===== src/rtl/mem_port_arbiter_if.sv =====
// mem_port_arbiter_if: bundles the fetch port, the MEM-stage load/store port,
// the unified RAM port and the pipeline stall outputs of mem_port_arbiter.
//   slave  : arbiter side (drives rdata/ready, ram_*, stall_*)
//   master : environment side (requesters + RAM)
interface mem_port_arbiter_if;
  // fetch port
  logic        if_req;
  logic [31:0] if_addr;
  logic [31:0] if_rdata;
  logic        if_ready;
  // MEM-stage port (EX/MEM register outputs)
  logic        mem_read;
  logic        mem_write;
  logic [31:0] mem_addr;
  logic [31:0] mem_wdata;
  logic [31:0] mem_rdata;
  logic        mem_ready;
  // RAM port
  logic        ram_req;
  logic        ram_we;
  logic [31:0] ram_addr;
  logic [31:0] ram_wdata;
  logic [31:0] ram_rdata;
  logic        ram_ack;
  // pipeline freeze
  logic        stall_if;
  logic        stall_mem;

  modport slave (
    input  if_req, if_addr, mem_read, mem_write, mem_addr, mem_wdata,
           ram_rdata, ram_ack,
    output if_rdata, if_ready, mem_rdata, mem_ready,
           ram_req, ram_we, ram_addr, ram_wdata, stall_if, stall_mem
  );

  modport master (
    output if_req, if_addr, mem_read, mem_write, mem_addr, mem_wdata,
           ram_rdata, ram_ack,
    input  if_rdata, if_ready, mem_rdata, mem_ready,
           ram_req, ram_we, ram_addr, ram_wdata, stall_if, stall_mem
  );
endinterface


===== src/rtl/mem_port_arbiter.sv =====
// mem_port_arbiter: shares one single-port RAM between instruction fetch and
// the MEM-stage load/store. MEM wins arbitration; each access is registered
// onto the ram_* outputs, held until ram_ack, then answered with a one-cycle
// ready pulse. stall_if / stall_mem freeze the pipeline while waiting.
//
// Ports:
//   clk    clock
//   reset  asynchronous, active-low reset
//   bus    mem_port_arbiter_if.slave (fetch, load/store, RAM, stall signals)
//
// Parameter:
//   STARVE_LIMIT (1..15) consecutive MEM grants tolerated while IF waits
//
// Build option:
//   ARB_FAIRNESS_EN  when defined, a starvation counter forces an IF grant
//                    after STARVE_LIMIT back-to-back MEM grants; when
//                    undefined, MEM has strict priority.
module mem_port_arbiter #(
  parameter int STARVE_LIMIT = 4
) (
  input logic          clk,
  input logic          reset,
  mem_port_arbiter_if.slave bus
);

  if (STARVE_LIMIT < 1 || STARVE_LIMIT > 15) begin : g_bad_limit
    $error("mem_port_arbiter: STARVE_LIMIT must be in 1..15");
  end

  typedef enum logic [2:0] {IDLE, BUSY_IF, BUSY_MEM, RESP_IF, RESP_MEM} state_t;

  state_t state, state_nxt;
  logic   mem_pend;
  logic   grant_if;
  logic   grant_mem;
  logic   if_force;

  assign mem_pend = bus.mem_read | bus.mem_write;

`ifdef ARB_FAIRNESS_EN
  // Counts MEM grants taken while IF was waiting; reaching the limit hands
  // the next contested slot to IF.
  logic [3:0] starve_cnt;

  always_ff @(posedge clk or negedge reset) begin
    if (!reset)         starve_cnt <= '0;
    else if (grant_if)  starve_cnt <= '0;
    else if (grant_mem) starve_cnt <= bus.if_req ? starve_cnt + 4'd1 : 4'd0;
  end

  assign if_force = bus.if_req & mem_pend & (starve_cnt == 4'(STARVE_LIMIT));
`else
  assign if_force = 1'b0;
`endif

  always_comb begin
    state_nxt = state;
    grant_if  = 1'b0;
    grant_mem = 1'b0;
    case (state)
      IDLE: begin
        if (if_force) begin
          grant_if  = 1'b1;
          state_nxt = BUSY_IF;
        end else if (mem_pend) begin
          grant_mem = 1'b1;
          state_nxt = BUSY_MEM;
        end else if (bus.if_req) begin
          grant_if  = 1'b1;
          state_nxt = BUSY_IF;
        end
      end
      BUSY_IF:  if (bus.ram_ack) state_nxt = RESP_IF;
      BUSY_MEM: if (bus.ram_ack) state_nxt = RESP_MEM;
      RESP_IF:  state_nxt = IDLE;
      RESP_MEM: state_nxt = IDLE;
      default:  state_nxt = IDLE;
    endcase
  end

  always_ff @(posedge clk or negedge reset) begin
    if (!reset) state <= IDLE;
    else        state <= state_nxt;
  end

  // RAM request registers: loaded on grant, frozen until ram_ack.
  always_ff @(posedge clk or negedge reset) begin
    if (!reset) begin
      bus.ram_req   <= 1'b0;
      bus.ram_we    <= 1'b0;
      bus.ram_addr  <= '0;
      bus.ram_wdata <= '0;
    end else if (grant_mem) begin
      bus.ram_req   <= 1'b1;
      bus.ram_we    <= bus.mem_write;  // read+write together acts as a store
      bus.ram_addr  <= bus.mem_addr;
      bus.ram_wdata <= bus.mem_wdata;
    end else if (grant_if) begin
      bus.ram_req   <= 1'b1;
      bus.ram_we    <= 1'b0;
      bus.ram_addr  <= bus.if_addr;
    end else if ((state == BUSY_IF || state == BUSY_MEM) && bus.ram_ack) begin
      bus.ram_req   <= 1'b0;
      bus.ram_we    <= 1'b0;
    end
  end

  // Read data capture; a store leaves mem_rdata untouched.
  always_ff @(posedge clk or negedge reset) begin
    if (!reset) begin
      bus.if_rdata  <= '0;
      bus.mem_rdata <= '0;
    end else if (bus.ram_ack) begin
      if (state == BUSY_IF)                  bus.if_rdata  <= bus.ram_rdata;
      if (state == BUSY_MEM && !bus.ram_we)  bus.mem_rdata <= bus.ram_rdata;
    end
  end

  assign bus.if_ready  = (state == RESP_IF);
  assign bus.mem_ready = (state == RESP_MEM);

  assign bus.stall_if  = bus.if_req & ~bus.if_ready;
  assign bus.stall_mem = mem_pend & ~bus.mem_ready;

endmodule


===== src/flat_wrapper.sv =====
// flat-port wrapper written by rule: the top's interface ports become plain ports
module mem_port_arbiter_flat 
#(
  parameter int STARVE_LIMIT = 4
)
  (clk, reset, bus_if_req, bus_if_addr, bus_mem_read, bus_mem_write, bus_mem_addr, bus_mem_wdata, bus_ram_rdata, bus_ram_ack, bus_if_rdata, bus_if_ready, bus_mem_rdata, bus_mem_ready, bus_ram_req, bus_ram_we, bus_ram_addr, bus_ram_wdata, bus_stall_if, bus_stall_mem);
  mem_port_arbiter_if bus_i ();
  input logic clk;
  input logic reset;
  input wire logic [$bits(bus_i.if_req)-1:0] bus_if_req;
  input wire logic [$bits(bus_i.if_addr)-1:0] bus_if_addr;
  input wire logic [$bits(bus_i.mem_read)-1:0] bus_mem_read;
  input wire logic [$bits(bus_i.mem_write)-1:0] bus_mem_write;
  input wire logic [$bits(bus_i.mem_addr)-1:0] bus_mem_addr;
  input wire logic [$bits(bus_i.mem_wdata)-1:0] bus_mem_wdata;
  input wire logic [$bits(bus_i.ram_rdata)-1:0] bus_ram_rdata;
  input wire logic [$bits(bus_i.ram_ack)-1:0] bus_ram_ack;
  output wire logic [$bits(bus_i.if_rdata)-1:0] bus_if_rdata;
  output wire logic [$bits(bus_i.if_ready)-1:0] bus_if_ready;
  output wire logic [$bits(bus_i.mem_rdata)-1:0] bus_mem_rdata;
  output wire logic [$bits(bus_i.mem_ready)-1:0] bus_mem_ready;
  output wire logic [$bits(bus_i.ram_req)-1:0] bus_ram_req;
  output wire logic [$bits(bus_i.ram_we)-1:0] bus_ram_we;
  output wire logic [$bits(bus_i.ram_addr)-1:0] bus_ram_addr;
  output wire logic [$bits(bus_i.ram_wdata)-1:0] bus_ram_wdata;
  output wire logic [$bits(bus_i.stall_if)-1:0] bus_stall_if;
  output wire logic [$bits(bus_i.stall_mem)-1:0] bus_stall_mem;
  assign bus_i.if_req = bus_if_req;
  assign bus_i.if_addr = bus_if_addr;
  assign bus_i.mem_read = bus_mem_read;
  assign bus_i.mem_write = bus_mem_write;
  assign bus_i.mem_addr = bus_mem_addr;
  assign bus_i.mem_wdata = bus_mem_wdata;
  assign bus_i.ram_rdata = bus_ram_rdata;
  assign bus_i.ram_ack = bus_ram_ack;
  assign bus_if_rdata = bus_i.if_rdata;
  assign bus_if_ready = bus_i.if_ready;
  assign bus_mem_rdata = bus_i.mem_rdata;
  assign bus_mem_ready = bus_i.mem_ready;
  assign bus_ram_req = bus_i.ram_req;
  assign bus_ram_we = bus_i.ram_we;
  assign bus_ram_addr = bus_i.ram_addr;
  assign bus_ram_wdata = bus_i.ram_wdata;
  assign bus_stall_if = bus_i.stall_if;
  assign bus_stall_mem = bus_i.stall_mem;
  mem_port_arbiter #(.STARVE_LIMIT(STARVE_LIMIT)) u_core (.clk(clk), .reset(reset), .bus(bus_i));
endmodule

===== config.mk =====
export PLATFORM = ihp-sg13g2
export DESIGN_NAME = mem_port_arbiter_flat
export DESIGN_NICKNAME = d
export VERILOG_FILES = /design/src/rtl/mem_port_arbiter_if.sv /design/src/rtl/mem_port_arbiter.sv /design/src/flat_wrapper.sv
export SDC_FILE = /design/constraint.sdc
export NUM_CORES = 1
export LEC_CHECK = 0
export BUFFER_PORTS_ARGS = -buffer_cell sg13g2_buf_1
export CAP_MARGIN = 20
export CORE_MARGIN = 20
export CORE_UTILIZATION = 45
export CTS_CLUSTER_SIZE = 8
export DETAILED_ROUTE_END_ITERATION = 8
export PLACE_DENSITY = 0.76
export SLEW_MARGIN = 15
export SYNTH_ARGS = -nofsm -noshare
export SYNTH_HDL_FRONTEND = slang
export SYNTH_SLANG_ARGS = --single-unit

===== constraint.sdc =====
create_clock -name clk -period 1.1 [get_ports clk]
set_input_delay 0.22 -clock clk [delete_from_list [all_inputs] [get_ports clk]]
set_output_delay 0.22 -clock clk [all_outputs]
set_load 0.005 [all_outputs]

# After elaboration in Yosys (flattened, before gate mapping)

Cells that the tools add are included.

Word-level logic and storage cells: 46
Register bits after elaboration: 133

Equal/unequal tests: 7
Bitwise gates (word level): 5
Reduce and logical (&&, ||, !) cells: 10
Mux-type cells: 17

Operators by type and width:

| kind                                                   | count |
|---|---|
| 2-to-1 mux 32 bit                                      | 2 |
| 2-to-1 mux 3 bit                                       | 4 |
| 2-to-1 mux 1 bit                                       | 10 |
| case mux 3 bit (3 select lines)                        | 1 |
| == test 3 x 2 -> 1 bit (second input constant)         | 2 |
| inequality test 2 bit (second input constant)          | 2 |
| AND reduction 2 bit                                    | 2 |
| == test 3 x 1 -> 1 bit (second input constant)         | 1 |
| == test 3 bit (second input constant)                  | 1 |
| zero test 3 bit                                        | 1 |
| inequality test 3 x 2 -> 1 bit (second input constant) | 1 |
| AND reduction 3 bit                                    | 1 |
| nonzero test 3 bit                                     | 1 |
| AND 1 bit                                              | 2 |
| logical AND 1 bit                                      | 2 |
| inverter 1 bit                                         | 2 |
| nonzero test 2 bit                                     | 1 |
| zero test 1 bit                                        | 1 |
| logical OR 1 bit                                       | 1 |
| OR 1 bit                                               | 1 |

# Longest topological paths before layout

Gate-level depths: netlist of run 1.

Depth after elaboration: 6
Gate-level depth with buffers: 7

# Worst setup path before layout of run 1

Ideal clock, no wire load.

Path type: reg2reg
Start: register u_core.state[2]
End: register u_core.bus.mem_rdata[10] (netlist name)
Stages on the path, launching flop included: 5
Arrival: 873 ps
Path buffers: 1
Required time: 978 ps
Slack: 105 ps
Setup time: 122 ps
Cells stage by stage: dfrbpq_1 > nand2b_2 > nor3_2 > buf_8 > mux2_1

Cells in the longest elaborated chain, start to end: 3

RTL lines:

| element                              | RTL line                | text |
|---|---|---|
| from (decl)                          | mem_port_arbiter.sv:32  | `state_t state, state_nxt;` |
| from (signal assigned)               | mem_port_arbiter.sv:83  | `else state <= state_nxt;` |
| == test 3 x 2 -> 1 bit               | mem_port_arbiter.sv:115 | `if (state == BUSY_MEM && !bus.ram_we) bus.mem_rdata <= bus.ram_rdata;` |
| logical AND 1 bit                    | mem_port_arbiter.sv:115 |  |
| AND reduction 2 bit (no source line) | -                       |  |

Every way passes these cells.
A chain may end at the register's enable or synchronous reset.

# Final worst setup path of run 1

Start: register u_core.state[1]
End: output bus_stall_mem

Cells in the longest elaborated chain, start to end: 3

RTL lines:

| element        | RTL line                | text |
|---|---|---|
| == test 3 bit  | mem_port_arbiter.sv:120 | `assign bus.mem_ready = (state == RESP_MEM);` |
| inverter 1 bit | mem_port_arbiter.sv:123 | `assign bus.stall_mem = mem_pend & ~bus.mem_ready;` |
| AND 1 bit      | mem_port_arbiter.sv:123 |  |
| to (decl)      | flat_wrapper.sv:27      | `output wire logic [$bits(bus_i.stall_mem)-1:0] bus_stall_mem;` |

Every way passes these cells.

==> summary.md, run 1 <==
| Metric | Value |
|---|---|
| Initial antenna violation count | 0 |
| Placed Area | around 0.013 mm2 |
| YS warnings | 1 |
| Max FO, Critical Path | 3 |
| Core area | ~0.023 mm2 |
| # diodes | 0 |
| Hold WC Path Type | input pin to register |
| Setup TNS | -0.128 ns |
| Row count | 39 |
| Hold Crit Depth | 2 |
| Fin worst setup slack | -0.0533 ns |
| Unrepaired setup endpoints after global routing | true |
| Post-route insts no fill | 831 |
| Yosys top cell area share | ~62% |
| Cts bufs inserted | around 50 |
| Worst EP required | 0.88 ns |
| PwrDens | 1470 mW/mm2 |
| CP endpoint kind | output pin |
| Max-fanout violation count | 1 |
| Critical path launch point type | register |
| Tot GR Track Use | 8.92% |
| Cell variety after synth | 22 |
| Worst-Margin Slew | 0.244 ns |
| Clock latency on the worst-skew pair | around 0.36 ns |
| Die area | 0.0372 mm2 |
| Die height | approximately 190 um |
| Die Wd | a little under 200 um |
| Final Cycle Share | 105% |
| GRT overflow | 0 |
| Slew Limit Fails | 0 |
| Final GP Congestion | between 0.6 and 0.7 |
| Synth area leaders | dfrbpq_1 (62%), mux2_1 (22%), inv_1 (3.5%) |
| Via count | 4478 |
| Final Setup Violations | 4 |
| Hpwl dp | between 20 and 25 mm |
| Leakage power | 627 nW |
| Synthesized instance count | between 400 and 500 |
| Layout Utilization | between 60 and 70% |
| CTS tree | done |
| Net Count, Synth | 582 |
| Post-Syn Area | around 0.011 mm2 |
| Data arrival, critical path | a little over 0.9 ns |
| Initial Util | ~47% |
| Global-route wire length before repair | about 37 mm |
| Drt wl/cell | between 30 and 40 um |
| TritonRoute pass-1 iters | 4 |
| Max IR drop VDD | 9810 uV |
| Seq/Total Area, Yosys | around 62% |
| Hold Vio Cnt, Final | 0 |
| F_max | roughly 0.87 GHz |
| Largest net degree at the start of global routing | 17 |
| Slew margin rel. | about nine tenths |
| Clock Sink Count | about 130 |
| Total power | 21.5 mW |
| Max-cap violations | 0 |
| Total Wirelength | around 25 mm |
| Outcome | complete, but fails checks |
| TAP cells | 0 |
| Synth area leader | dfrbpq_1 |
| Placed Instances | about 760 |
| CTS Buffer Depth | 3 |
| Clock skew | 0.00835 ns |
| Fin area | around 0.015 mm2 |
| Crit Path Category | register to output pin |
| Number of remaining DRC errors | 0 |
| IO Port Bufs | ~270 |
| Post-DRT Antenna Nets | 0 |
| Nets | approximately 960 |
| Violated checks | fanout limit, setup timing |
| Synthesis-to-layout area growth | 39.0% |
| First DRT Iteration DRCs | between 100 and 150 |
| Layout cell share with drive strength beyond 1 | roughly an eighth |
| CTS Root Cell | buf_8 |
| Clock transition at path regs | roughly 0.02 ns |
| Yosys reg bits | 133 |
| R2R cell count | 6 |
| H-tree levels | 5 |
| I/O pin cnt | 268 |
| Tmin final | approximately 1.2 ns |
| Synth Area per Inst | roughly 23 um2 |
| Vias in the first global route | about 5000 |
| Vias per inst | 5.39 |
## critical path, cell delays in order (launching register included)
cell and delay (ns):
dfrbpq_2 0.19, buf_8 0.08, nor2_2 0.07, and2_2 0.14
nor2_2 0.03, buf_2 0.08
## where the power goes
part           total, mW  internal [mW]  switching (mW)
Sequential          10.6           9.79           0.809
Combinational       4.86           2.72            2.13
Clock               6.05           4.31            1.73
Total               21.5           16.8            4.67
## placed cells by master, fill, tap and decap left out, types with 3 or more instances in the layout
| master | n |
|---|---|
| a21oi_1 | 4 |
| a22oi_1 | 32 |
| buf_1 | 312 |
| buf_16 | 17 |
| buf_2 | 24 |
| buf_4 | 8 |
| buf_8 | 45 |
| dfrbpq_1 | 130 |
| dfrbpq_2 | 3 |
| inv_1 | 72 |
| mux2_1 | 126 |
| nor2b_1 | 33 |
| nor3_2 | 3 |
| o21ai_1 | 4 |
## worst paths after layout
path,from,to,slack [ns]
worst max-delay path,u_core.state[1],bus_stall_mem,-0.05
worst min-delay path,bus_mem_wdata[16],u_core.bus.ram_wdata[16],0.05
worst max register to register,u_core.state[0],u_core.bus.mem_rdata[31],0.05
worst min register to register,u_core.bus.ram_addr[21],u_core.bus.ram_addr[21],0.29
max in group asynchronous,reset,u_core.bus.mem_rdata[13],0.33
min in group asynchronous,reset,u_core.bus.if_rdata[12],0.22
## logic make-up after synthesis
group	after synthesis	synth area share, %
AND/OR/NAND/NOR	50	4.49
buffers and inverters	96	7.25
flip-flops	133	62.0
AO/OA/AOI/OAI	41	4.12
multiplexers	128	22.1
## cell usage after synthesis, drive strengths merged
cell / instances
o21ai: 4
nor2: 4
nand2b: 3
nand2: 1
a21o: 1
dfrbpq: 133
buf: 28
or2: 3
nor2b: 33
mux2: 128
inv: 68
a21oi: 4
and2: 2
nor3: 4
a22oi: 32
## flip-flops by register name (all words and copies together), names as in the netlist
register and cells:
u_core.bus.ram_wdata 32, u_core.bus.ram_we 1, u_core.state 3, u_core.bus.ram_req 1, u_core.bus.mem_rdata 32, u_core.bus.if_rdata 32, u_core.bus.ram_addr 32
## layout make-up
type / instances / area (um2)
timing repair buffer: 357 / 2930
multi-input combinational: 219 / 3250
inverter: 68 / 376
sequential: 133 / 6520
clock inverter: 5 / 27.2
clock buffer: 49 / 1500
fill: 1024 / 7900
## through the flow
step                setup WS [ns]  hold WS, ns
global placement          0.00481        0.283
CTS                       -0.0566       0.0280
global route              -0.0938       0.0149
detailed placement        -0.0615        0.286
floorplan                   0.105        0.271
finish                    -0.0533       0.0494
## metal layers
metal	wire (um)	GRT usage, %
Metal5	0	0
Metal4	77	0
Metal3	12000	15.1
Metal2	13200	21.2
## what timing repair did
item,in CTS,in global routing
setup buffers,7,7
pin swaps,4,5
hold buffers,0,0
setup endpoints to repair,4,37
gates resized for setup,15,10
Note: power is estimated with default switching activity, not from simulation.
==> run 2: changes to the inputs <==
Settings changed: CORE_UTILIZATION 45 to 44, PLACE_DENSITY 0.76 to 0.75.
==> run 2 against run 1 <==
- the run ends with fanout limit unresolved
- cell count is 0.84% lower
- wire length is 0.22% higher
- utilization is 1.9 points lower
- clock skew is 0.0017 ns lower
- worst hold slack worse by 0.0032 ns
- total power is 0.93% higher
- design area is 0.57% higher
- largest power group unchanged
- maximum frequency is 6.1% higher
- via count is 0.27% higher
- critical path depth is 1 lower
==> summary.md, run 2 (synthesis results as in run 1) <==
| Metric | Value |
|---|---|
| Row count | 40 |
| Final Setup Violations | 0 |
| Max-cap violations | 0 |
| Cts bufs inserted | 49 |
| Die Wd | between 150 and 200 um |
| Max FO, Critical Path | 4 |
| Hpwl dp | 20.5 mm |
| Synthesis-to-layout area growth | 39.8% |
| CTS tree | done |
| H-tree levels | 5 |
| Post-DRT Antenna Nets | 0 |
| Post-route insts no fill | approximately 820 |
| Worst-Margin Slew | roughly 0.24 ns |
| Max IR drop VDD | about 18000 uV |
| Global-route wire length before repair | around 38 mm |
| Via count | between 4000 and 5000 |
| Fin worst setup slack | roughly 0.013 ns |
| Commonest non-fill, non-tap cell in the layout | buf_1 |
| Critical Path Max Stage Delay | 0.20 ns |
| Slew margin rel. | around nine tenths |
| Die area | between 0.03 and 0.04 mm2 |
| Slew Limit Fails | 0 |
| Critical path launch point type | register |
| Final GP Congestion | approximately 0.64 |
| CP endpoint kind | output pin |
| Critical Path Slowest Stage Cell | dfrbpq_2 |
| F_max | about 0.9 GHz |
| GRT overflow | 0 |
| Ordered list of cells on the worst path | inv_2 -> nor3_2 -> nor2b_1 -> buf_1 |
| Number of remaining DRC errors | 0 |
| Layout cell share with drive strength beyond 1 | 13.3% |
| FF-to-FF Start | u_core.state[0] |
| Hold Vio Cnt, Final | 0 |
| # fillers | ~1100 |
| Clock Sink Count | around 130 |
| Nets | 955 |
| Commonest cells after routing, fill and taps aside | buf_1 (304), dfrbpq_1 (130), mux2_1 (126) |
| CTS Root Cell | buf_8 |
| Pre-CTS setup slack | 0.0241 ns |
| Total Wirelength | approximately 25 mm |
| Vias per inst | roughly 5.4 |
| Leakage power | 673 nW |
| Clock latency on the worst-skew pair | 0.36 ns |
| First DRT Iteration DRCs | about 180 |
| Hold Crit Depth | 2 |
| Clock skew | 0.00668 ns |
| Placed Instances | roughly 760 |
| R2r endpoint | u_core.bus.mem_rdata[0] |
| Max-fanout violation count | 1 |
| Core area | ~0.023 mm2 |
| Initial antenna violation count | 0 |
| Vias in the first global route | between 4000 and 5000 |
| Hold EP | u_core.bus.ram_wdata[8] |
| # diodes | 0 |
| Final Cycle Share | a little over nine tenths |
| Tmin final | ~1.1 ns |
| Initial Util | between 40% and 50% |
| HP Start | bus_mem_wdata[8] |
| Tot GR Track Use | 8.76% |
| IO Port Bufs | roughly 270 |
| CTS Buffer Depth | 3 |
| Worst EP required | 0.88 ns |
| Unrepaired setup endpoints after global routing | true |
| I/O pin cnt | roughly 270 |
| Data arrival, critical path | between 0.8 and 0.9 ns |
| Hold WC Path Type | input pin to register |
| Drt wl/cell | slightly above 30 um |
| Violated checks | fanout limit |
| R2R cell count | 6 |
| Clock transition at path regs | 0.02 ns |
| Crit Path Category | register to output pin |
| Outcome | complete, but fails checks |
| Die height | about 190 um |
| Reg2reg setup slack | 0.03 ns |
| Largest net degree at the start of global routing | 17 |
| PwrDens | approximately 1500 mW/mm2 |
| TritonRoute pass-1 iters | 4 |
| TAP cells | 0 |
==> run 2: worst max path at each step <==
stage | startpoint | to | slack (ns) | cells past startpoint
2_1_floorplan | u_core.state[2] | u_core.bus.mem_rdata[10] | 0.10 | 4
3_3_place_gp | bus_ram_ack | u_core.bus.mem_rdata[9] | 0.06 | 6
3_5_place_dp | bus_ram_ack | u_core.bus.mem_rdata[4] | 0.02 | 6
4_1_cts | u_core.state[0] | bus_stall_if | 0.002 | 4
5_1_grt | u_core.state[0] | bus_stall_if | -0.06 | 4
6_report | u_core.state[0] | bus_stall_if | 0.01 | 4
==> run 2: metrics by stage <==
stage	power, mW	area (um2)	hold slack, ns	TNS [ns]	utilization, %
after floorplan	13.0	10500	0.271	0	-
after global placement	15.2	12900	0.285	0	55.4
after detailed placement	15.4	12900	0.286	0	55.4
after CTS	21.6	14500	0.0213	0	62.2
after global routing	22.6	14700	0.0173	-0.877	63.0
final	21.7	14700	0.0462	0	63.0
==> run 2: final cells by class <==
class,instances,area [um2],area share [%]
inverter,68,372,2.53
clock buffer,49,1500,10.2
clock inverter,5,27.2,0.185
timing repair buffer,350,3020,20.5
sequential,133,6520,44.4
multi-input combinational,219,3250,22.1
==> run 2: layer usage <==
metal	wire length [um]	GRT usage (%)	share of wire, %
Metal5	0	0	0
Metal3	11700	14.5	46
Metal4	231	0.0465	0.91
Metal2	13400	21.2	53
==> run 2: critical path: cells and delay by family, from the launching register on <==
| kind | cells | cell delay (ns) |
|---|---|---|
| buffers and inverters | 2 | 0.12 |
| DFF | 1 | 0.20 |
| and+or+nand+nor | 2 | 0.19 |
==> run 2: where the power goes <==
group	total (mW)	switching (mW)	internal, mW
clock	6.10	1.78	4.32
combinational	4.99	2.16	2.83
sequential	10.6	0.821	9.79
==> run 2: what timing repair did <==
| item | in CTS | in global routing |
|---|---|---|
| setup buffers | 5 | 11 |
| resized for setup | 7 | 17 |
| pin swaps | 1 | 5 |
| hold buffers | 0 | 0 |
| endpoints found under the setup margin | 4 | 68 |
| cloned | 0 | 0 |
==> run 3: changes to the inputs <==
Settings changed: CTS_BUF_LIST from default to sg13g2_buf_4 sg13g2_buf_8.
==> run 3 against run 2 <==
- the run still ends with fanout limit unresolved
- sequential cell count did not move
- count of clock-buffer cells in the layout did not move
- cell count fell by 1.6%
- register-to-register slack improved by 0.02 ns
- clock skew fell by 0.0010 ns
- worst hold slack improved by 0.065 ns
- combinational power fell by 4%
- die area did not move
- non-clock buffer count fell by 13
- first-iteration DRC count rose by 4.0%
- sequential share of layout area rose by 1.7 points
- setup slack improved by 0.011 ns
- largest cell class unchanged
- largest power group unchanged
==> summary.md, run 3 (synthesis results as in run 1) <==
| Metric | Value |
|---|---|
| Outcome | complete, but fails checks |
| Violated checks | fanout limit |
| Crit Path Category | register to output pin |
| Max FO, Critical Path | 6 |
| Commonest non-fill, non-tap cell in the layout | buf_1 |
| Vias in the first global route | about 4900 |
| CTS Buffer Depth | 3 |
| Global-route wire length before repair | around 37 mm |
| Ordered list of cells on the worst path | inv_1 -> nor3_2 -> nor2b_1 -> buf_1 |
| Row count | 40 |
| Synthesis-to-layout area growth | 34.6% |
| Hold Vio Cnt, Final | 0 |
| Data arrival, critical path | roughly 0.86 ns |
| Int Pwr | 15.7 mW |
| Slew Limit Fails | 0 |
| Clock Power Share | approximately a quarter |
| Final GP Congestion | 0.637 |
| Die height | a little under 200 um |
| Worst-Margin Slew | around 0.24 ns |
| Cts bufs inserted | slightly below 50 |
| Sw power | roughly 4.5 mW |
| Reg2reg setup slack | approximately 0.050 ns |
| Top Family by Delay on Critical Path | flip-flops |
| Total Wirelength | around 25 mm |
| Core area | ~0.023 mm2 |
| Slew margin rel. | between 90 and 100% |
| R2r endpoint | u_core.bus.mem_rdata[2] |
| CP endpoint kind | output pin |
| Metal4 WL | between 200 and 300 um |
| Register share of total power | between 50 and 60% |
| CTS Root Cell | buf_8 |
| Buf+Inv Stages, Crit Path | 2 |
| PwrDens | between 1000 and 1500 mW/mm2 |
| Setup TNS | 0 ns |
| Routed Metal3 length | 11.6 mm |
| Number of remaining DRC errors | 0 |
| Vias per inst | 5.46 |
| Critical path launch point type | register |
| Final Setup Violations | 0 |
| Tmin final | 1.08 ns |
| Unrepaired setup endpoints after global routing | true |
| GRT overflow | 0 |
| Worst setup endpoint | bus_stall_if |
| FF-to-FF Start | u_core.state[2] |
| Tot GR Track Use | 8.72% |
| H-tree levels | 5 |
| First DRT Iteration DRCs | 184 |
| Nets | about 940 |
| Commonest cells after routing, fill and taps aside | buf_1 (297), dfrbpq_1 (130), mux2_1 (126) |
| Clock skew | approximately 0.0057 ns |
| Max IR drop VDD | roughly 18000 uV |
| Final Cycle Share | 97.8% |
| Max-cap violations | 0 |
| Hpwl dp | between 20 and 25 mm |
| Die area | approximately 0.038 mm2 |
| Setup crit start | u_core.state[0] |
| Critical Path Max Stage Delay | about 0.22 ns |
| Worst EP required | around 0.88 ns |
| Initial Util | ~45% |
| Placed Instances | 755 |
| Comb pwr share | a little under a quarter |
| R2R cell count | 5 |
| I/O pin cnt | 268 |
| IO Port Bufs | roughly 270 |
| HP Start | bus_mem_wdata[29] |
| Sw frac | between 20% and 30% |
| Die Wd | between 150 and 200 um |
| Leakage power | about 690 nW |
| Post-DRT Antenna Nets | 0 |
| Clock Sink Count | 133 |
| Layout cell share with drive strength beyond 1 | between 10% and 20% |
| Drt wl/cell | ~31 um |
| Hold WC Path Type | input pin to register |
| Metal2 wire length | about 13 mm |
| Clock latency on the worst-skew pair | roughly 0.3 ns |
| TritonRoute pass-1 iters | 4 |
| Crit. path cell count | 4 |
| Max-fanout violation count | 1 |
| Largest net degree at the start of global routing | 17 |
| Via count | 4431 |
| F_max | 0.929 GHz |
| TAP cells | 0 |
| # diodes | 0 |
| Post-route insts no fill | about 810 |
| Initial antenna violation count | 0 |
| CTS tree | done |
| Critical Path Slowest Stage Cell | dfrbpq_2 |
| Clock transition at path regs | roughly 0.020 ns |
## run 3: changes by cell type in the layout (fill, tap and decap cells not counted), sizes merged
cell / change
buf: -13
## run 3: how the worst min path moves through the flow
| stage | endpoint | slack, ns | depth (start not counted) |
|---|---|---|---|
| after CTS | u_core.bus.ram_wdata[26] | 0.1 | 2 |
| after global routing | u_core.bus.ram_wdata[27] | 0.09 | 2 |
| after floorplan | u_core.bus.ram_addr[21] | 0.27 | 2 |
| after global placement | u_core.bus.ram_addr[26] | 0.28 | 2 |
| after detailed placement | u_core.bus.ram_addr[17] | 0.29 | 2 |
| final | u_core.bus.ram_wdata[29] | 0.11 | 2 |
## run 3: routing by layer
| layer | part of all wire (%) | track usage [%] |
|---|---|---|
| Metal2 | 52 | 21.3 |
| Metal3 | 46 | 14.3 |
| Metal4 | 1.1 | 0.0465 |
| Metal5 | 0 | 0 |
## run 3: power by group through the flow
stage          clock [mW]  combinational [mW]  sequential, mW
3_3_place_gp            0                4.64            10.6
2_1_floorplan           0                2.51            10.5
4_1_cts              4.87                4.83            10.6
3_5_place_dp            0                4.79            10.6
6_report             4.84                4.79            10.6
5_1_grt              5.12                5.22            10.8
## run 3: through the flow
stage               utilization (%)  worst slack, ns  hold slack [ns]  area (um2)  power [mW]
CTS                            60.5          0.00114           0.0958       14100        20.3
floorplan                         -            0.105            0.271       10500        13.0
global placement               55.4           0.0571            0.285       12900        15.2
global route                   60.7          -0.0404           0.0893       14100        21.2
detailed placement             55.4           0.0241            0.286       12900        15.4
finish                         60.7           0.0241            0.111       14100        20.2
## run 3: cell type report
type	count	area, um2
Inverter	68	370
Clock buffer	49	1160
Timing Repair Buffer	337	2820
Clock inverter	5	27.2
Fill cell	1104	9150
Multi-Input combinational cell	219	3250
Sequential cell	133	6520
## run 3: timing repair
| action | in CTS | in global routing |
|---|---|---|
| hold buffers | 0 | 0 |
| setup endpoints to repair | 4 | 4 |
| pin swaps | 0 | 2 |
| resized for setup | 4 | 6 |
| setup buffers | 0 | 2 |
